### src/rtl/tri_pkg.sv
// Shared definitions for the triangle-wave scheduler: FSM state encoding,
// default datapath widths and the command record offered by each requester.
package tri_pkg;

    // FSM state encoding; all four codes of the 2-bit state are in use.
    localparam logic [1:0] ST_IDLE = 2'd0;
    localparam logic [1:0] ST_RISE = 2'd1;
    localparam logic [1:0] ST_HOLD = 2'd2;
    localparam logic [1:0] ST_FALL = 2'd3;

    // Default widths: waveform/peak, hold counter, period counter.
    localparam int unsigned W_DEF  = 9;
    localparam int unsigned HW_DEF = 8;
    localparam int unsigned NW_DEF = 4;

    // One waveform command at the default widths.
    typedef struct packed {
        logic [W_DEF-1:0]  peak;
        logic [HW_DEF-1:0] hold;
        logic [NW_DEF-1:0] num;
    } tri_cmd_t;

endpackage

### src/rtl/tri_rr_arb.sv
// Two-way round-robin grant: the favoured requester wins when it is valid,
// otherwise the other one. The grant value is meaningless when o_any is low.
module tri_rr_arb (
    input  logic i_valid0,
    input  logic i_valid1,
    input  logic i_prio,
    output logic o_grant,
    output logic o_any
);

    // Pick the favoured requester if it asks, else fall back to the other one.
    always_comb begin
        o_any = i_valid0 | i_valid1;
        if (i_prio) begin
            if (i_valid1) begin
                o_grant = 1'b1;
            end else begin
                o_grant = 1'b0;
            end
        end else begin
            if (i_valid0) begin
                o_grant = 1'b0;
            end else begin
                o_grant = 1'b1;
            end
        end
    end

endmodule

### src/rtl/tri_sched.sv
// Two-requester scheduler for the shared triangle-wave datapath.
// Accepts one command at a time in IDLE, then sequences RISE/HOLD/FALL for
// the requested number of periods and pulses done on the following IDLE cycle.
module tri_sched
    import tri_pkg::*;
#(
    parameter int unsigned W  = W_DEF,
    parameter int unsigned HW = HW_DEF,
    parameter int unsigned NW = NW_DEF
) (
    input  logic          clk,
    input  logic          res,
    input  logic          req0_valid,
    input  logic          req1_valid,
    output logic          req0_ready,
    output logic          req1_ready,
    input  logic [W-1:0]  req0_peak,
    input  logic [W-1:0]  req1_peak,
    input  logic [HW-1:0] req0_hold,
    input  logic [HW-1:0] req1_hold,
    input  logic [NW-1:0] req0_num,
    input  logic [NW-1:0] req1_num,
    output logic [W-1:0]  d_out,
    output logic          busy,
    output logic          owner,
    output logic          done
);

    localparam logic [W-1:0]  L_D_ZERO  = {W{1'b0}};
    localparam logic [W-1:0]  L_D_ONE   = {{(W-1){1'b0}}, 1'b1};
    localparam logic [HW-1:0] L_C_ZERO  = {HW{1'b0}};
    localparam logic [HW-1:0] L_C_ONE   = {{(HW-1){1'b0}}, 1'b1};
    localparam logic [NW-1:0] L_N_ZERO  = {NW{1'b0}};
    localparam logic [NW-1:0] L_N_ONE   = {{(NW-1){1'b0}}, 1'b1};

    // Architectural state
    logic [1:0]    r_state;
    logic [W-1:0]  r_d_out;
    logic [W-1:0]  r_pk;
    logic [HW-1:0] r_con;
    logic [HW-1:0] r_hd;
    logic [NW-1:0] r_left;
    logic          r_owner;
    logic          r_prio;
    logic          r_done;
    logic          r_busy;

    // Next-state values
    logic [1:0]    w_state_nxt;
    logic [W-1:0]  w_d_nxt;
    logic [W-1:0]  w_pk_nxt;
    logic [HW-1:0] w_con_nxt;
    logic [HW-1:0] w_hd_nxt;
    logic [NW-1:0] w_left_nxt;
    logic          w_owner_nxt;
    logic          w_prio_nxt;
    logic          w_done_nxt;

    // Arbitration and selected command
    logic          w_grant;
    logic          w_any;
    logic          w_idle;
    logic          w_accept;
    logic [W-1:0]  w_sel_peak;
    logic [W-1:0]  w_sel_peak_cl;
    logic [HW-1:0] w_sel_hold;
    logic [NW-1:0] w_sel_num;

    // Datapath arithmetic
    logic [W-1:0]  w_d_inc;
    logic [W-1:0]  w_d_dec;
    logic [HW-1:0] w_con_inc;
    logic [NW-1:0] w_left_dec;

    tri_rr_arb u_arb (
        .i_valid0 (req0_valid),
        .i_valid1 (req1_valid),
        .i_prio   (r_prio),
        .o_grant  (w_grant),
        .o_any    (w_any)
    );

    assign w_idle     = (r_state == ST_IDLE);
    assign w_accept   = w_idle & w_any;
    assign req0_ready = w_accept & ~w_grant;
    assign req1_ready = w_accept &  w_grant;

    assign w_d_inc    = r_d_out + L_D_ONE;
    assign w_d_dec    = r_d_out - L_D_ONE;
    assign w_con_inc  = r_con + L_C_ONE;
    assign w_left_dec = r_left - L_N_ONE;

    // Mux the granted requester's command; a zero peak is raised to one so
    // every non-empty command still produces a visible triangle.
    always_comb begin
        if (w_grant) begin
            w_sel_peak = req1_peak;
            w_sel_hold = req1_hold;
            w_sel_num  = req1_num;
        end else begin
            w_sel_peak = req0_peak;
            w_sel_hold = req0_hold;
            w_sel_num  = req0_num;
        end
        if (w_sel_peak == L_D_ZERO) begin
            w_sel_peak_cl = L_D_ONE;
        end else begin
            w_sel_peak_cl = w_sel_peak;
        end
    end

    // Scheduler FSM: accept in IDLE, then ramp up, plateau, ramp down per period.
    always_comb begin
        w_state_nxt = r_state;
        w_d_nxt     = r_d_out;
        w_pk_nxt    = r_pk;
        w_con_nxt   = r_con;
        w_hd_nxt    = r_hd;
        w_left_nxt  = r_left;
        w_owner_nxt = r_owner;
        w_prio_nxt  = r_prio;
        w_done_nxt  = 1'b0;
        case (r_state)
            ST_IDLE: begin
                if (w_accept) begin
                    w_pk_nxt    = w_sel_peak_cl;
                    w_hd_nxt    = w_sel_hold;
                    w_left_nxt  = w_sel_num;
                    w_owner_nxt = w_grant;
                    w_prio_nxt  = ~w_grant;
                    w_d_nxt     = L_D_ZERO;
                    if (w_sel_num == L_N_ZERO) begin
                        // Empty command: complete immediately, no waveform.
                        w_state_nxt = ST_IDLE;
                        w_done_nxt  = 1'b1;
                    end else begin
                        w_state_nxt = ST_RISE;
                    end
                end else begin
                    w_state_nxt = ST_IDLE;
                end
            end
            ST_RISE: begin
                w_d_nxt = w_d_inc;
                if (w_d_inc == r_pk) begin
                    w_state_nxt = ST_HOLD;
                    w_con_nxt   = L_C_ZERO;
                end else begin
                    w_state_nxt = ST_RISE;
                end
            end
            ST_HOLD: begin
                // Plateau lasts hd+1 cycles: con counts 0..hd.
                if (r_con == r_hd) begin
                    w_state_nxt = ST_FALL;
                    w_con_nxt   = L_C_ZERO;
                end else begin
                    w_state_nxt = ST_HOLD;
                    w_con_nxt   = w_con_inc;
                end
            end
            ST_FALL: begin
                w_d_nxt = w_d_dec;
                if (w_d_dec == L_D_ZERO) begin
                    if (r_left > L_N_ONE) begin
                        // More periods to run: restart the ramp without idling.
                        w_left_nxt  = w_left_dec;
                        w_state_nxt = ST_RISE;
                    end else begin
                        w_state_nxt = ST_IDLE;
                        w_done_nxt  = 1'b1;
                    end
                end else begin
                    w_state_nxt = ST_FALL;
                end
            end
            default: begin
                // Unreachable encoding: park quietly in IDLE.
                w_state_nxt = ST_IDLE;
                w_d_nxt     = L_D_ZERO;
                w_con_nxt   = L_C_ZERO;
                w_done_nxt  = 1'b0;
            end
        endcase
    end

    // State and datapath registers; reset discards any command in flight.
    always_ff @(posedge clk or posedge res) begin
        if (res) begin
            r_state <= ST_IDLE;
            r_d_out <= L_D_ZERO;
            r_pk    <= L_D_ZERO;
            r_con   <= L_C_ZERO;
            r_hd    <= L_C_ZERO;
            r_left  <= L_N_ZERO;
            r_owner <= 1'b0;
            r_prio  <= 1'b0;
            r_done  <= 1'b0;
            r_busy  <= 1'b0;
        end else begin
            r_state <= w_state_nxt;
            r_d_out <= w_d_nxt;
            r_pk    <= w_pk_nxt;
            r_con   <= w_con_nxt;
            r_hd    <= w_hd_nxt;
            r_left  <= w_left_nxt;
            r_owner <= w_owner_nxt;
            r_prio  <= w_prio_nxt;
            r_done  <= w_done_nxt;
            r_busy  <= (w_state_nxt != ST_IDLE);
        end
    end

    assign d_out = r_d_out;
    assign busy  = r_busy;
    assign owner = r_owner;
    assign done  = r_done;

endmodule

### config.mk
export PLATFORM = ihp-sg13g2
export DESIGN_NAME = tri_sched
export DESIGN_NICKNAME = d
export VERILOG_FILES = /design/src/rtl/tri_pkg.sv /design/src/rtl/tri_rr_arb.sv /design/src/rtl/tri_sched.sv
export SDC_FILE = /design/constraint.sdc
export NUM_CORES = 1
export LEC_CHECK = 0
export ABC_AREA = 1
export BUFFER_PORTS_ARGS = -buffer_cell sg13g2_buf_2
export CAP_MARGIN = 20
export CORE_ASPECT_RATIO = 0.75
export CORE_MARGIN = 20
export CORE_UTILIZATION = 50
export CTS_CLUSTER_DIAMETER = 60
export DETAILED_ROUTE_END_ITERATION = 10
export PLACE_DENSITY_LB_ADDON = 0.3
export SLEW_MARGIN = 25
export SYNTH_ARGS = -nofsm -noshare
export SYNTH_HDL_FRONTEND = slang
export SYNTH_HIERARCHICAL = 1
export SYNTH_SLANG_ARGS = --single-unit
### constraint.sdc
create_clock -name clk -period 1.6 [get_ports clk]
set_input_delay 0.4 -clock clk [delete_from_list [all_inputs] [get_ports clk]]
set_output_delay 0.4 -clock clk [all_outputs]
set_load 0.02 [all_outputs]
### ihp-sg13g2_excerpts/config.mk
# Excerpt of ihp-sg13g2/config.mk
# The design's config.mk overrides what is set with ?=.
export DONT_USE_CELLS += \
sg13g2_lgcp_1 \
sg13g2_sighold \
sg13g2_slgcp_1 \
sg13g2_dfrbp_2
export MIN_ROUTING_LAYER    ?= Metal2
export MAX_ROUTING_LAYER    ?= Metal5
### ihp-sg13g2_excerpts/tech.lef
# Excerpt of ihp-sg13g2/lef/sg13g2_tech.lef
LAYER Metal1
  TYPE ROUTING ;
  DIRECTION HORIZONTAL ;
  PITCH 0.42 ;
  WIDTH 0.16 ;
END Metal1
LAYER Metal2
  TYPE ROUTING ;
  DIRECTION VERTICAL ;
  PITCH 0.48 ;
  WIDTH 0.20 ;
END Metal2
LAYER Metal3
  TYPE ROUTING ;
  DIRECTION HORIZONTAL ;
  PITCH 0.42 ;
  WIDTH 0.20 ;
END Metal3
LAYER Metal4
  TYPE ROUTING ;
  DIRECTION VERTICAL ;
  PITCH 0.48 ;
  WIDTH 0.20 ;
END Metal4
LAYER Metal5
  TYPE ROUTING ;
  DIRECTION HORIZONTAL ;
  PITCH 0.42 ;
  WIDTH 0.20 ;
END Metal5
# Excerpt of ihp-sg13g2/lef/sg13g2_stdcell.lef
SITE CoreSite
  CLASS CORE ;
  SIZE 0.48 BY 3.78 ;
END CoreSite
### ihp-sg13g2_excerpts/setRC.tcl
# Excerpt of ihp-sg13g2/setRC.tcl
# Resistance in kohm and capacitance in pF, per um of wire. Final timing uses extracted values instead.
set_layer_rc -layer Metal2 -resistance 2.53519E-03 -capacitance 1.69121E-04
set_layer_rc -layer Metal3 -resistance 1.54329E-03 -capacitance 1.82832E-04
set_layer_rc -layer Metal4 -resistance 6.31424E-04 -capacitance 1.66454E-04
set_layer_rc -layer Metal5 -resistance 6.84051E-04 -capacitance 8.57431E-05
set_wire_rc -signal -resistance 2.07259E-03 -capacitance 1.73072E-04
set_wire_rc -clock -resistance 2.48603E-03 -capacitance 1.44812E-04
### ihp-sg13g2_excerpts/cells.lib
/* An excerpt, not the whole library; the values are those that the flow read. Cells: for some kinds
   of gate, the type with the most instances after synthesis of the first run. It also covers part
   of the worst setup path after layout of the first run. Some of that path's arcs have their delay
   table, in full. Further tables are examples, with their first few index points only. Other cells,
   attributes and tables are omitted. */
/* ihp-sg13g2/lib/sg13g2_stdcell_typ_1p20V_25C.lib */
library (sg13g2_stdcell_typ_1p20V_25C) {
  delay_model : table_lookup;
  capacitive_load_unit (1,pf);
  leakage_power_unit : "1pW";
  time_unit : "1ns";
  voltage_unit : "1V";
  nom_temperature : 25;
  nom_voltage : 1.2;
  operating_conditions (sg13g2_stdcell_typ_1p20V_25C) {
    process : 1;
    temperature : 25;
    voltage : 1.2;
  }
  lu_table_template (TIMING_DELAY_7x7ds1) {
    variable_1 : input_net_transition;
    variable_2 : total_output_net_capacitance;
  }
  power_lut_template (passive_POWER_7x1ds1) {
    variable_1 : input_transition_time;
  }
  cell (sg13g2_buf_2) {
    area : 9.072;
    pin (X) {
      direction : "output";
      function : "A";
      timing () {
        related_pin : "A";
        timing_sense : positive_unate;
        timing_type : combinational;
        cell_rise (TIMING_DELAY_7x7ds1) {
          index_1 ("0.0186, 0.0966, 0.174, 0.3294, 0.6408, 1.263, 2.5074");
          index_2 ("0.001, 0.0468, 0.078, 0.1296, 0.216, 0.36, 0.6");
          values ( \
            "0.0560683, 0.126202, 0.169967, 0.241918, 0.362315, 0.562233, 0.895548", \
            "0.0935084, 0.164723, 0.20844, 0.280341, 0.400506, 0.601202, 0.934418", \
            "0.117733, 0.190429, 0.234213, 0.306203, 0.42641, 0.626761, 0.960431", \
            "0.152792, 0.229717, 0.272788, 0.344359, 0.46425, 0.664215, 0.997503", \
            "0.200937, 0.287749, 0.330368, 0.401223, 0.520785, 0.719891, 1.05289", \
            "0.26609, 0.368462, 0.411913, 0.48229, 0.601108, 0.800279, 1.13212", \
            "0.354724, 0.48041, 0.528316, 0.600564, 0.719995, 0.917843, 1.24889" \
          );
        }
      }
    }
    pin (A) {
      direction : "input";
      capacitance : 0.00261926;
      rise_capacitance : 0.002663;
      fall_capacitance : 0.00257552;
    }
  }
  cell (sg13g2_dfrbpq_1) {
    area : 48.9888;
    cell_leakage_power : 510.516;
    pin (Q) {
      direction : "output";
      function : "IQ";
    }
    pin (CLK) {
      direction : "input";
      capacitance : 0.00276968;
      rise_capacitance : 0.00296935;
      fall_capacitance : 0.00253673;
      internal_power () {
        rise_power (passive_POWER_7x1ds1) {
          index_1 ("0.0186, 0.0966, 0.174");
          values ( \
            "0.0110468, 0.0106605, 0.0106869" \
          );
        }
      }
    }
    pin (D) {
      direction : "input";
      capacitance : 0.00141962;
      rise_capacitance : 0.00140953;
      fall_capacitance : 0.00142972;
    }
    pin (RESET_B) {
      direction : "input";
      capacitance : 0.00508666;
      rise_capacitance : 0.00509659;
      fall_capacitance : 0.00507838;
    }
    ff (IQ,IQN) {
      clear : "RESET_B'";
      clocked_on : "CLK";
      next_state : "D";
    }
  }
  cell (sg13g2_inv_1) {
    area : 5.4432;
    cell_leakage_power : 63.0032;
    pin (Y) {
      direction : "output";
      function : "!(A)";
      timing () {
        related_pin : "A";
        timing_sense : negative_unate;
        timing_type : combinational;
        cell_fall (TIMING_DELAY_7x7ds1) {
          index_1 ("0.0186, 0.0966, 0.174, 0.3294, 0.6408, 1.263, 2.5074");
          index_2 ("0.001, 0.0234, 0.039, 0.0648, 0.108, 0.18, 0.3");
          values ( \
            "0.0198838, 0.0721482, 0.106608, 0.163526, 0.258838, 0.417664, 0.68239", \
            "0.0396842, 0.11785, 0.155482, 0.21366, 0.309006, 0.467732, 0.732414", \
            "0.0504068, 0.151895, 0.196172, 0.259858, 0.357974, 0.517016, 0.781368", \
            "0.0639681, 0.20284, 0.259958, 0.33725, 0.447722, 0.613551, 0.87889", \
            "0.0825663, 0.278092, 0.355484, 0.457674, 0.59548, 0.788178, 1.07181", \
            "0.10692, 0.382434, 0.493138, 0.633677, 0.820791, 1.06594, 1.40599", \
            "0.138582, 0.518518, 0.678865, 0.883179, 1.1421, 1.4823, 1.92415" \
          );
        }
      }
    }
    pin (A) {
      direction : "input";
      capacitance : 0.00286745;
      rise_capacitance : 0.0029192;
      fall_capacitance : 0.00281571;
    }
  }
  cell (sg13g2_nand2_1) {
    area : 7.2576;
    cell_leakage_power : 81.2456;
    pin (Y) {
      direction : "output";
      function : "!(A*B)";
    }
    pin (A) {
      direction : "input";
      capacitance : 0.00288593;
      rise_capacitance : 0.00292764;
      fall_capacitance : 0.00284422;
    }
    pin (B) {
      direction : "input";
      capacitance : 0.00297812;
      rise_capacitance : 0.00309603;
      fall_capacitance : 0.0028602;
    }
  }
  cell (sg13g2_nor2_1) {
    area : 7.2576;
    cell_leakage_power : 82.9235;
    pin (Y) {
      direction : "output";
      function : "!(A+B)";
    }
    pin (A) {
      direction : "input";
      capacitance : 0.00304068;
      rise_capacitance : 0.00301218;
      fall_capacitance : 0.00306918;
    }
    pin (B) {
      direction : "input";
      capacitance : 0.00291906;
      rise_capacitance : 0.00299277;
      fall_capacitance : 0.00284534;
    }
  }
}
# Word level (Yosys, flattened, before mapping)
# Cells that the tools add are included.
# word_totals
register_bits	44
word_cells	69
# classes
add_sub_neg	4
n_lt_le_gt_ge	1
n_eq_ne	9
muxes	28
bitwise	5
reduce_logical	12
# ops
operator	count
9-bit 2-to-1 mux	3
9-bit case mux with 3 select lines	1
8-bit 2-to-1 mux	3
9-bit zero test	2
4-bit 2-to-1 mux	4
8-bit case mux with 2 select lines	1
1-bit 2-to-1 mux	10
9-bit by 1-bit adder with 9-bit output (second input constant)	1
9-bit equality test	1
9-bit by 1-bit subtractor with 9-bit output (second input constant)	1
8-bit by 1-bit adder with 8-bit output (second input constant)	1
8-bit equality test	1
2-bit case mux with 4 select lines	1
4-bit case mux with 2 select lines	1
2-bit 2-to-1 mux	3
2-bit != test (second input constant)	3
2-bit AND reduction	3
2-bit nonzero test	3
2-bit equality test (second input constant)	2
4-bit by 1-bit > comparator with 1-bit output (second input constant)	1
4-bit zero test	1
4-bit AND reduction	1
4-bit by 1-bit subtractor with 4-bit output (second input constant)	1
1-bit bitwise AND	3
other kinds (7)	7

# Logic depth before layout (Yosys ltp)
# Gate-level depths: netlist of the first run.
# logic_depth
depth_word	8
mapped_depth	16
ltp_nobuf	15

# Hierarchy
# Netlist of the first run, hierarchy kept.
# by_module_without_submodules
mod	instances	cells_per_inst	area_per_inst_um2
tri_sched	1	385	5107.3
tri_rr_arb	1	6	56.2

# Worst setup path after synthesis of the first run
# Ideal clock, no wire load.
# synth_path
path_kind	input to output
from	input port req1_valid
to	output port req1_ready
t_arrival_ns	1.110
path_slack_ns	0.090
cell_stages	5
n_path_buf	0
path_cell_list	nand2b_1 -> nand2_1 -> nor2_2 -> inv_1 -> nor2_1
# synth_via
elab_chain_len	3
# synth_rtl
item	line_no	source
start: declaration	tri_sched.sv:14	input logic req1_valid,
1-bit OR or 1-bit 2-to-1 mux (tied branches)	tri_rr_arb.sv:13, tri_rr_arb.sv:15	
1-bit bitwise AND or 1-bit 2-to-1 mux (tied branches)	tri_sched.sv:84, tri_rr_arb.sv:14	
1-bit bitwise AND *	tri_sched.sv:86	assign req1_ready = w_accept & w_grant;
end: declaration	tri_sched.sv:16	output logic req1_ready,
# Mark *: on every way between the ends. The rest lies on a longest branch, timed or not.

# Final worst setup path of the first run
# layout_path
from	input port req0_valid
to	output port req0_ready
# layout_lines
item	line_no	source
start: declaration	tri_sched.sv:13	input logic req0_valid,
1-bit OR	tri_rr_arb.sv:13	o_any = i_valid0 | i_valid1;
named net w_any	tri_sched.sv:61	logic w_any;
1-bit bitwise AND	tri_sched.sv:84	assign w_accept = w_idle & w_any;
1-bit bitwise AND	tri_sched.sv:85	assign req0_ready = w_accept & ~w_grant;
end: declaration	tri_sched.sv:15	output logic req0_ready,
# The timed path passes the listed nets, and every way through them passes these cells.

# Cells and area after synthesis of the first run, for the excerpt's cell types
# synth_cell_usage
cell	count	area_um2
nand2_1	94	682.2
inv_1	53	288.5
dfrbpq_1	44	2155.5
nor2_1	24	174.2
types not in the excerpt (23)	176	1863.2
all cells	391	5163.6

# Worst setup path after layout of the first run, arc by arc
# Extracted parasitics: loads include the wires, and delays are computed at the effective capacitance, not at the whole load.
# layout_path_start
path_kind	input to output
port_arrival_ns	0.4000
# layout_arcs
cell	pins	edge_in_out	wire_delay_in_ns	input_slew_ns	load_cap_pF	cell_delay_ns	out_arrival_ns
buf_2	A -> X	rise -> rise	0.0000	0.0001	0.0122	0.0643	0.4643
inv_4	A -> Y	rise -> fall	0.0001	0.0348	0.0122	0.0270	0.4914
nand2b_1	B -> Y	fall -> rise	0.0001	0.0178	0.0166	0.0704	0.5619
nand2_1	B -> Y	rise -> fall	0.0004	0.0784	0.0100	0.0952	0.6576
nor2_2	B -> Y	fall -> rise	0.0000	0.0763	0.0126	0.0865	0.7441
inv_1	A -> Y	rise -> fall	0.0002	0.0752	0.0217	0.0997	0.8440
nor2_1	B -> Y	fall -> rise	0.0003	0.0854	0.0093	0.1082	0.9526
buf_2	A -> X	rise -> rise	0.0001	0.1008	0.0306	0.1404	1.0930
# layout_path_end
t_arrival_ns	1.0939
required_time_ns	1.2000
path_slack_ns	0.1061

==> results of run 1 <==
-- final cells by class --
| class | instances | area, µm² |
|---|---|---|
| Clock buffer | 9 | 130.6 |
| Clock inverter | 4 | 21.77 |
| Multi-Input combinational cell | 285 | 2654 |
| Fill cell | 554 | 3580 |
| Timing Repair Buffer | 98 | 869.1 |
| Sequential cell | 44 | 2161 |
| Inverter | 57 | 323.0 |
-- worst paths after layout --
path / end / slack [ns] / depth (start not counted)
worst max-delay path: req0_ready / 0.11 / 8
worst min-delay path: owner / 0.31 / 1
worst max register to register: r_con[4] / 0.13 / 13
worst min register to register: owner / 0.31 / 1
max in group asynchronous: owner / 0.72 / 4
min in group asynchronous: d_out[1] / 0.48 / 2
-- Yosys cell counts (all sizes together) --
| library cell | count |
|---|---|
| nor4 | 3 |
| nand2 | 113 |
| xor2 | 9 |
| a22oi | 6 |
| buf | 5 |
| mux2 | 4 |
| nor3 | 6 |
| nand4 | 3 |
| nand2b | 10 |
| dfrbpq | 44 |
| nor2 | 33 |
| xnor2 | 14 |
| nand3 | 36 |
| a21o | 2 |
| inv | 57 |
| nand3b | 1 |
| o21ai | 22 |
| nor2b | 2 |
| a221oi | 2 |
| a21oi | 19 |
-- power groups by stage --
stage / Sequential, W / Combinational [W] / Clock [W]
finish: 0.00144 / 0.0000955 / 0.000470
global route: 0.00144 / 0.000106 / 0.000514
CTS: 0.00144 / 0.0000958 / 0.000479
detailed placement: 0.00146 / 0.0000955 / 0
global placement: 0.00146 / 0.0000934 / 0
floorplan: 0.00146 / 0.0000406 / 0
-- cell families (layout without fill, tap and decap cells) --
family / count (synthesis) / count (layout) / synth area share, %
AND/OR/NAND/NOR: 207 / 207 / 33.59
XOR/XNOR: 23 / 23 / 6.465
flip-flops: 44 / 44 / 41.74
AO/OA/AOI/OAI: 51 / 51 / 9.729
buffers and inverters: 62 / 168 / 7.063
multiplexers: 4 / 4 / 1.406
-- what timing repair did --
action / in CTS / in global routing
setup buffers: 1 / 9
endpoints found under the setup margin: 7 / 14
resized for setup: 0 / 8
pin swaps: 1 / 4
-- routing by layer --
metal	wire length, µm	part of all wire, %	global-route usage, %	vias up
Metal1	-	-	-	1496
Metal5	0	0	0	-
Metal2	5111	49	15.84	1176
Metal3	5216	50	13.38	33
Metal4	122	1.2	0.02320	0
-- state kept, by name, indices dropped and copies added (netlist names) --
signal,cells
r_prio,1
d_out,9
busy,1
r_hd,8
done,1
owner,1
r_con,8
r_state,2
r_left,4
r_pk,9
-- per-stage QoR --
stage	setup WS (ns)	TNS, ns	area, µm²	utilization [%]	hold slack (ns)
after detailed placement	-0.01195	-0.01195	5888	60.45	0.3047
after global routing	-0.01676	-0.01676	6160	63.25	0.3290
after floorplan	0.08974	0	5164	-	0.2783
after global placement	0.07540	0	5888	60.45	0.3003
after CTS	0.05464	0	6055	62.16	0.3177
final	0.1061	0	6160	63.25	0.3131
==> impl_metrics.env, run 1 <==
export IMPL_status="finished, final reports clean"
export IMPL_die_area_um2=20140
export IMPL_p_sw_share_pct=14.98
export IMPL_synth_area_top_cells="dfrbpq_1, nand2_1, nand3_1"
export IMPL_seqPwrFrac_pct=71.9
export IMPL_final_hold_viol_count=0
export IMPL_slew_limit_headroom_pct=87.86
export IMPL_syn_num_nets=437
export IMPL_pwr_share_clk_pct=23.4
export IMPL_ctsHoldBuffers=0
export IMPL_cts_buffers=9
export IMPL_p_leak_nw=250.1
export IMPL_routed_wl_um=10450
export IMPL_cpMaxStageDelayCell="buf_2"
export IMPL_drc=0
export IMPL_clock_path_buffers=2
export IMPL_num_vias=2705
export IMPL_htree_levels=3
export IMPL_drt_pass1_iter_count=4
export IMPL_worstSetupEndpointType="output pin"
export IMPL_netSwitchingPower_w=0.0003008
export IMPL_required_ns=1.20
export IMPL_yosysSeqAreaShare_pct=41.74
export IMPL_wl_per_cell_um=21.03
export IMPL_combPwrFrac_pct=4.8
export IMPL_port_buffers=59
export IMPL_fp_dieW_um=157.3
export IMPL_worstHoldStart="owner"
export IMPL_hpwl_um=8602
export IMPL_drive_above_1_share_pct=23.34
export IMPL_slowest_delay_ns=0.14
export IMPL_num_rows=22
export IMPL_ios=60
export IMPL_tapCellCount=0
export IMPL_n_antenna_cell=0
export IMPL_antenna_found_initial=0
export IMPL_fin_nets=541
export IMPL_crit_type="in2out"
export IMPL_cp_top_family="simple AND/OR/NAND/NOR gates"
export IMPL_grt_use_total_pct=7.254
export IMPL_ys_warn_count=4
export IMPL_fanout_violations=0
export IMPL_final_cells=497
export IMPL_vias_per_cell=5.443
export IMPL_final_common_cell="nand2_1"
export IMPL_start_kind="input port"
export IMPL_grt_pass1_wl_um=16390
export IMPL_fin_worst_skew_ns=0.009973
export IMPL_drt_iter0_drc=116
export IMPL_clkTransAtPathRegs_ns=0.04
export IMPL_clock_sinks=44
export IMPL_root_buffer="buf_4"
export IMPL_powerDensity_nw_per_um2=325.9
export IMPL_ys_seq_elements=44
export IMPL_clock_latency_ns=0.24
export IMPL_grt_pass1_vias=2792
export IMPL_worst_pin_slew_ns=0.3043
export IMPL_final_cell_mix="nand2_1, buf_2, inv_1"
export IMPL_path_max_fanout=4
export IMPL_path_buf_inv=4
export IMPL_cts_tree="built"
export IMPL_overflow=0
export IMPL_avgSynthCellArea_um2=13.21
export IMPL_yosys_area_top_type="dfrbpq_1"
export IMPL_die_h_um=128.0
export IMPL_rsz0062_at_grt="yes"
export IMPL_netlist_area_um2=5164
export IMPL_start_util_pct=53.02
export IMPL_gp_congestion=0.5599
export IMPL_crit_start="req0_valid"
export IMPL_internal_power_w=0.001707
export IMPL_timing_rr_start="d_out[0]"
export IMPL_yosys_cell_types_count=27
export IMPL_setup_violations=0
export IMPL_core_area_um2=9740
export IMPL_power_w=0.002008
export IMPL_vdd_ir_drop_max_v=0.007834
export IMPL_path_cells="buf_2 -> inv_4 -> nand2b_1 -> nand2_1 -> nor2_2 -> inv_1 -> nor2_1 -> buf_2"
export IMPL_syn2layout_area_growth_pct=19.29
export IMPL_synthCells=391
export IMPL_synth_top_area_share_pct=41.74
export IMPL_dp_cells=474
export IMPL_fmax_mhz=669.4
export IMPL_ant_nets=0
export IMPL_cap_violations=0
export IMPL_worst_path_most_repeated_cell="buf_2"
export IMPL_worst_endpoint_arrival_ns=1.09
export IMPL_fin_crit_sh_pct=93.37
export IMPL_slew_viol_final=0
export IMPL_grt_max_degree=9
export IMPL_hp_class="reg2reg"
export IMPL_fin_crit_ns=1.494
Note: power is estimated with default switching activity, not from simulation.
==> run 2: changes to the inputs <==
Settings changed: ABC_AREA 1 to unset, BUFFER_PORTS_ARGS -buffer_cell sg13g2_buf_2 to unset, DONT_BUFFER_PORTS set to 1, HOLD_SLACK_MARGIN set to 0.12.
==> impl_metrics.env, run 2 <==
export IMPL_ctsHoldBuffers=0
export IMPL_drt_pass1_iter_count=4
export IMPL_fin_crit_sh_pct=94.13
export IMPL_setup_violations=0
export IMPL_syn2layout_area_growth_pct=6.872
export IMPL_fin_worst_skew_ns=0.008228
export IMPL_power_w=0.004655
export IMPL_overflow=0
export IMPL_fin_nets=459
export IMPL_wl_per_cell_um=27.13
export IMPL_grt_max_degree=9
export IMPL_clock_sinks=44
export IMPL_design_area_um2=5672
export IMPL_yosys_area_top_type="dfrbpq_1"
export IMPL_crit_type="reg2reg"
export IMPL_num_vias=2847
export IMPL_path_cells="and4_2 -> nand4_1 -> nand4_1 -> a21oi_1 -> nor4_2 -> buf_8 -> a221oi_1"
export IMPL_synth_top_area_share_pct=40.62
export IMPL_slew_limit_headroom_pct=85.79
export IMPL_crit_start="d_out[2]"
export IMPL_htree_levels=3
export IMPL_cts_tree="built"
export IMPL_vdd_ir_drop_max_v=0.01101
export IMPL_cp_top_family="simple AND/OR/NAND/NOR gates"
export IMPL_start_kind="flip-flop"
export IMPL_slew_viol_final=0
export IMPL_ios=60
export IMPL_clkTransAtPathRegs_ns=0.05
export IMPL_tns_ns=0
export IMPL_drt_iter0_drc=118
export IMPL_gr_usage_metal2_pct=20.36
export IMPL_post_cts_resized=0
export IMPL_vias_per_cell=6.860
export IMPL_clock_latency_ns=0.24
export IMPL_die_area_um2=20540
export IMPL_postCtsSetupRepairBufs=0
export IMPL_synthFlopType="dfrbpq_1"
export IMPL_drc=0
export IMPL_fp_dieW_um=159.0
export IMPL_status="finished, final reports clean"
export IMPL_required_ns=1.70
export IMPL_pre_cts_ws_ns=0.06495
export IMPL_timing_rr_start="d_out[2]"
export IMPL_ys_seq_elements=44
export IMPL_fanout_violations=0
export IMPL_die_h_um=129.2
export IMPL_worst_pin_slew_ns=0.3564
export IMPL_avgSynthCellArea_um2=14.42
export IMPL_synthCells=368
export IMPL_r2r_setup_slack_ns=0.09
export IMPL_final_cell_mix="a21oi_1, buf_1, dfrbpq_1"
export IMPL_num_rows=22
export IMPL_path_max_fanout=8
export IMPL_critical_path_depth=7
export IMPL_tapCellCount=0
export IMPL_dpl_cell_area_um2=5514
export IMPL_fmax_mhz=664.0
export IMPL_ant_nets=0
export IMPL_core_area_um2=9859
export IMPL_worst_endpoint_arrival_ns=1.60
export IMPL_slowest_delay_ns=0.29
export IMPL_cpMaxStageDelayCell="nor4_2"
export IMPL_gp_congestion=0.5499
export IMPL_final_common_cell="a21oi_1"
export IMPL_setup_worst_path_end="r_con[0]"
export IMPL_yosys_cell_types_count=30
export IMPL_worstSetupEndpointType="flip-flop"
export IMPL_p_leak_nw=284.8
export IMPL_synth_area_top_cells="dfrbpq_1, a21oi_1, o21ai_1"
export IMPL_start_util_pct=53.83
export IMPL_layout_setup_ws_ns=0.09394
export IMPL_syn_num_nets=414
export IMPL_grt_pass1_vias=2755
export IMPL_grt_busiest_layer="Metal2"
export IMPL_hp_class="reg2reg"
export IMPL_netlist_area_um2=5307
export IMPL_routed_wl_um=11260
export IMPL_synth_commonest_cells="a21oi_1, dfrbpq_1, nor2_1"
export IMPL_r2r_end="r_con[0]"
export IMPL_port_buffers=0
export IMPL_grt_use_total_pct=7.582
export IMPL_clock_path_buffers=2
export IMPL_hpwl_um=8850
export IMPL_ys_warn_count=4
export IMPL_gr_usage_metal3_pct=11.02
export IMPL_antenna_found_initial=0
export IMPL_final_hold_viol_count=0
export IMPL_final_cells=415
export IMPL_grt_pass1_wl_um=17720
export IMPL_rr_worst_depth=7
export IMPL_yosysSeqAreaShare_pct=40.62
export IMPL_n_antenna_cell=0
export IMPL_rsz0062_at_grt="no"
export IMPL_drive_above_1_share_pct=5.301
export IMPL_path_buf_inv=1
export IMPL_fin_crit_ns=1.506
export IMPL_dp_cells=402
export IMPL_root_buffer="buf_4"
export IMPL_synth_most_common_cell="a21oi_1"
export IMPL_cap_violations=0
export IMPL_powerDensity_nw_per_um2=820.7
export IMPL_grt_use_metal4_pct=0.4437
export IMPL_worst_path_most_repeated_cell="nand4_1"
export IMPL_cts_buffers=9
run 2: cell types whose count changed after synthesis, sizes merged, moves of 6 or more:
cell	before	now
and2	0	10
nand3	36	9
xor2	9	1
nor2b	2	23
nand4	3	10
a21oi	19	50
nor2	33	40
buf	5	19
nand2	113	20
o21ai	22	37
nor4	3	9
inv	57	16
run 2: worst min path at each step:
stage | startpoint | to | cells past startpoint
after floorplan | r_left[3] | r_left[3] | 2
after global placement | r_left[3] | r_left[3] | 2
after detailed placement | r_left[3] | r_left[3] | 2
after CTS | r_left[3] | r_left[3] | 2
after global routing | req1_hold[1] | r_hd[1] | 2
final | r_left[3] | r_left[3] | 2
run 2: area by class of cell:
| cell class | instances | area [µm²] |
|---|---|---|
| repair buffers | 53 | 426.4 |
| flip-flops and latches | 44 | 2156 |
| clock inverters | 4 | 21.77 |
| multi-input cells | 289 | 2849 |
| clock buffers | 9 | 130.6 |
| inverters | 16 | 88.91 |
| fillers | 553 | 4188 |
run 2: report_power, final:
group          internal [W]  total, W  switching, W
logic              0.000741   0.00181       0.00107
registers           0.00209   0.00237      0.000285
clock network      0.000214  0.000471      0.000256
run 2: cells by family after synthesis:
| family | synth area share [%] |
|---|---|
| and+or+nand+nor | 27.04 |
| AOI/OAI and AO/OA | 19.72 |
| DFF | 40.62 |
| buffers and inverters | 5.812 |
| xor gates and xnor gates | 4.376 |
| muxes | 2.428 |
run 2: through the flow:
step	hold WS (ns)	util (%)
2_1_floorplan	0.2700	-
3_3_place_gp	0.2881	55.93
3_5_place_dp	0.2858	55.93
4_1_cts	0.2991	57.47
5_1_grt	0.2962	57.53
6_report	0.2991	57.53
run 2: layer usage:
metal	part of all wire [%]	wire length [µm]
Metal4	5.4	607
Metal5	0.25	28
Metal2	53	5939
Metal3	42	4685
run 2: worst register-to-register path: stages, from the launching register on:
cell	delay [ns]
dfrbpq_1	0.24
and4_2	0.27
nand4_1	0.16
nand4_1	0.08
a21oi_1	0.10
nor4_2	0.29
buf_8	0.16
a221oi_1	0.07
==> run 3: changes to the inputs <==
--- a/config.mk
+++ b/config.mk
@@ -10,9 +10,10 @@
 export CORE_MARGIN = 20
 export CORE_UTILIZATION = 50
-export CTS_CLUSTER_DIAMETER = 60
+export CTS_CLUSTER_DIAMETER = 30
 export DETAILED_ROUTE_END_ITERATION = 10
 export DONT_BUFFER_PORTS = 1
 export HOLD_SLACK_MARGIN = 0.12
 export PLACE_DENSITY_LB_ADDON = 0.3
+export SETUP_SLACK_MARGIN = 0.1
 export SLEW_MARGIN = 25
 export SYNTH_ARGS = -nofsm -noshare
==> constraint.sdc (replaced) <==
create_clock -name clk -period 1.6 [get_ports clk]
set_input_delay 0.4 -clock clk [delete_from_list [all_inputs] [get_ports clk]]
set_output_delay 0.4 -clock clk [all_outputs]
set_load 0.01 [all_outputs]
==> impl_metrics.env, run 3 (synthesis gave the netlist of run 2 again) <==
export IMPL_ant_nets=0
export IMPL_gp_congestion=0.5490
export IMPL_clock_latency_ns=0.23
export IMPL_die_area_um2=20540
export IMPL_worstSetupEndpointType="flip-flop"
export IMPL_vdd_ir_drop_max_v=0.007211
export IMPL_fmax_mhz=669.4
export IMPL_fin_crit_sh_pct=93.37
export IMPL_path_max_fanout=8
export IMPL_drive_above_1_share_pct=6.954
export IMPL_tapCellCount=0
export IMPL_ios=60
export IMPL_cp_top_family="simple AND/OR/NAND/NOR gates"
export IMPL_start_util_pct=53.83
export IMPL_num_rows=22
export IMPL_drt_iter0_drc=139
export IMPL_grt_use_total_pct=7.607
export IMPL_core_area_um2=9859
export IMPL_path_cells="nand4_1 -> buf_1 -> nor4_2 -> or2_1 -> nand4_1 -> nor4_2 -> buf_2 -> buf_8 -> a221oi_1"
export IMPL_layout_setup_ws_ns=0.1060
export IMPL_n_antenna_cell=0
export IMPL_grt_max_degree=9
export IMPL_clkTransAtPathRegs_ns=0.05
export IMPL_worstHoldEndpoint="r_left[3]"
export IMPL_slew_viol_final=0
export IMPL_ctsHoldBuffers=0
export IMPL_hold_depth=2
export IMPL_cap_violations=0
export IMPL_crit_start="d_out[3]"
export IMPL_fanout_violations=0
export IMPL_p_leak_nw=279.7
export IMPL_r2r_end="r_con[5]"
export IMPL_final_common_cell="a21oi_1"
export IMPL_r2r_setup_slack_ns=0.11
export IMPL_worst_pin_slew_ns=0.3404
export IMPL_rsz0062_at_grt="yes"
export IMPL_antenna_found_initial=0
export IMPL_final_cell_mix="a21oi_1, buf_1, dfrbpq_1"
export IMPL_fill_cells=565
export IMPL_path_buf_inv=3
export IMPL_required_ns=1.68
export IMPL_powerDensity_nw_per_um2=812.5
export IMPL_clock_path_buffers=2
export IMPL_htree_levels=3
export IMPL_clock_sinks=44
export IMPL_cpMaxStageDelayCell="dfrbpq_1"
export IMPL_cts_buffers=9
export IMPL_fin_hold_ws_ns=0.3000
export IMPL_crit_type="reg2reg"
export IMPL_slew_limit_headroom_pct=86.43
export IMPL_drt_pass1_iter_count=4
export IMPL_grt_pass1_wl_um=17780
export IMPL_power_w=0.004637
export IMPL_worst_endpoint_arrival_ns=1.58
export IMPL_timing_rr_start="d_out[3]"
export IMPL_start_kind="flip-flop"
export IMPL_fin_worst_skew_ns=0.007899
export IMPL_hpwl_um=8776
export IMPL_overflow=0
export IMPL_fp_dieW_um=159.0
export IMPL_fin_crit_ns=1.494
export IMPL_vias_per_cell=6.722
export IMPL_die_h_um=129.2
export IMPL_grt_pass1_vias=2741
export IMPL_wl_per_cell_um=27.12
export IMPL_routed_wl_um=11310
export IMPL_tns_ns=0
export IMPL_num_vias=2803
export IMPL_port_buffers=0
export IMPL_cts_tree="built"
export IMPL_rr_worst_depth=9
export IMPL_hp_class="reg2reg"
export IMPL_setup_violations=0
export IMPL_final_hold_viol_count=0
export IMPL_worstHoldStart="r_left[3]"
export IMPL_root_buffer="buf_4"
export IMPL_status="finished, final reports clean"
export IMPL_pre_cts_ws_ns=0.09058
export IMPL_fin_nets=461
export IMPL_slowest_delay_ns=0.23
export IMPL_syn2layout_area_growth_pct=7.521
export IMPL_drc=0
-- run 3: cell types whose count changed in the layout (fill, tap and decap cells not counted), sizes merged --
| cell | delta |
|---|---|
| buf | +2 |
-- run 3: worst min-delay path, delay by kind of cell (launching register included) --
kind / cells / cell delay (ns)
compound gates: 2 / 0.08
flops: 1 / 0.19
-- run 3: report_power, final --
group          switching (W)  total [W]  internal (W)
Clock               0.000255   0.000469      0.000214
Combinational        0.00104    0.00180      0.000751
Sequential          0.000279    0.00237       0.00209
Total                0.00158    0.00464       0.00306
-- run 3: timing repair --
| item | 4_1_cts | 5_1_grt |
|---|---|---|
| setup buffers | 4 | 5 |
| setup endpoints to repair | 3 | 15 |
| gates resized for setup | 0 | 6 |
| pin swaps | 2 | 5 |
-- run 3: how the worst max path moves through the flow --
stage	end	cells past startpoint
CTS	r_left[0]	7
floorplan	r_state[1]	7
finish	r_con[5]	9
detailed placement	r_hd[1]	8
global placement	r_hd[1]	8
global route	r_state[1]	9
-- run 3: through the flow --
step | utilization (%) | instance area (µm²) | cells
6_report | 57.88 | 5706 | 417
4_1_cts | 57.25 | 5645 | 412
2_1_floorplan | - | 5307 | 368
3_3_place_gp | 55.41 | 5463 | 395
3_5_place_dp | 55.41 | 5463 | 395
5_1_grt | 57.88 | 5706 | 417
-- run 3: cell type report --
type | count | area [µm²] | share of cell area, %
multi-input cells | 289 | 2852 | 49.98
flip-flops and latches | 44 | 2161 | 37.87
inverters | 16 | 88.91 | 1.558
clock inverters | 4 | 21.77 | 0.3816
repair buffers | 55 | 451.8 | 7.917
clock buffers | 9 | 130.6 | 2.289
-- run 3: routing by layer --
metal,up-vias,routed length [µm],global-route usage [%]
Metal1,1429,-,-
Metal2,1299,6071,20.27
Metal3,75,4866,11.46
Metal4,0,371,0.04671
Metal5,-,0,0
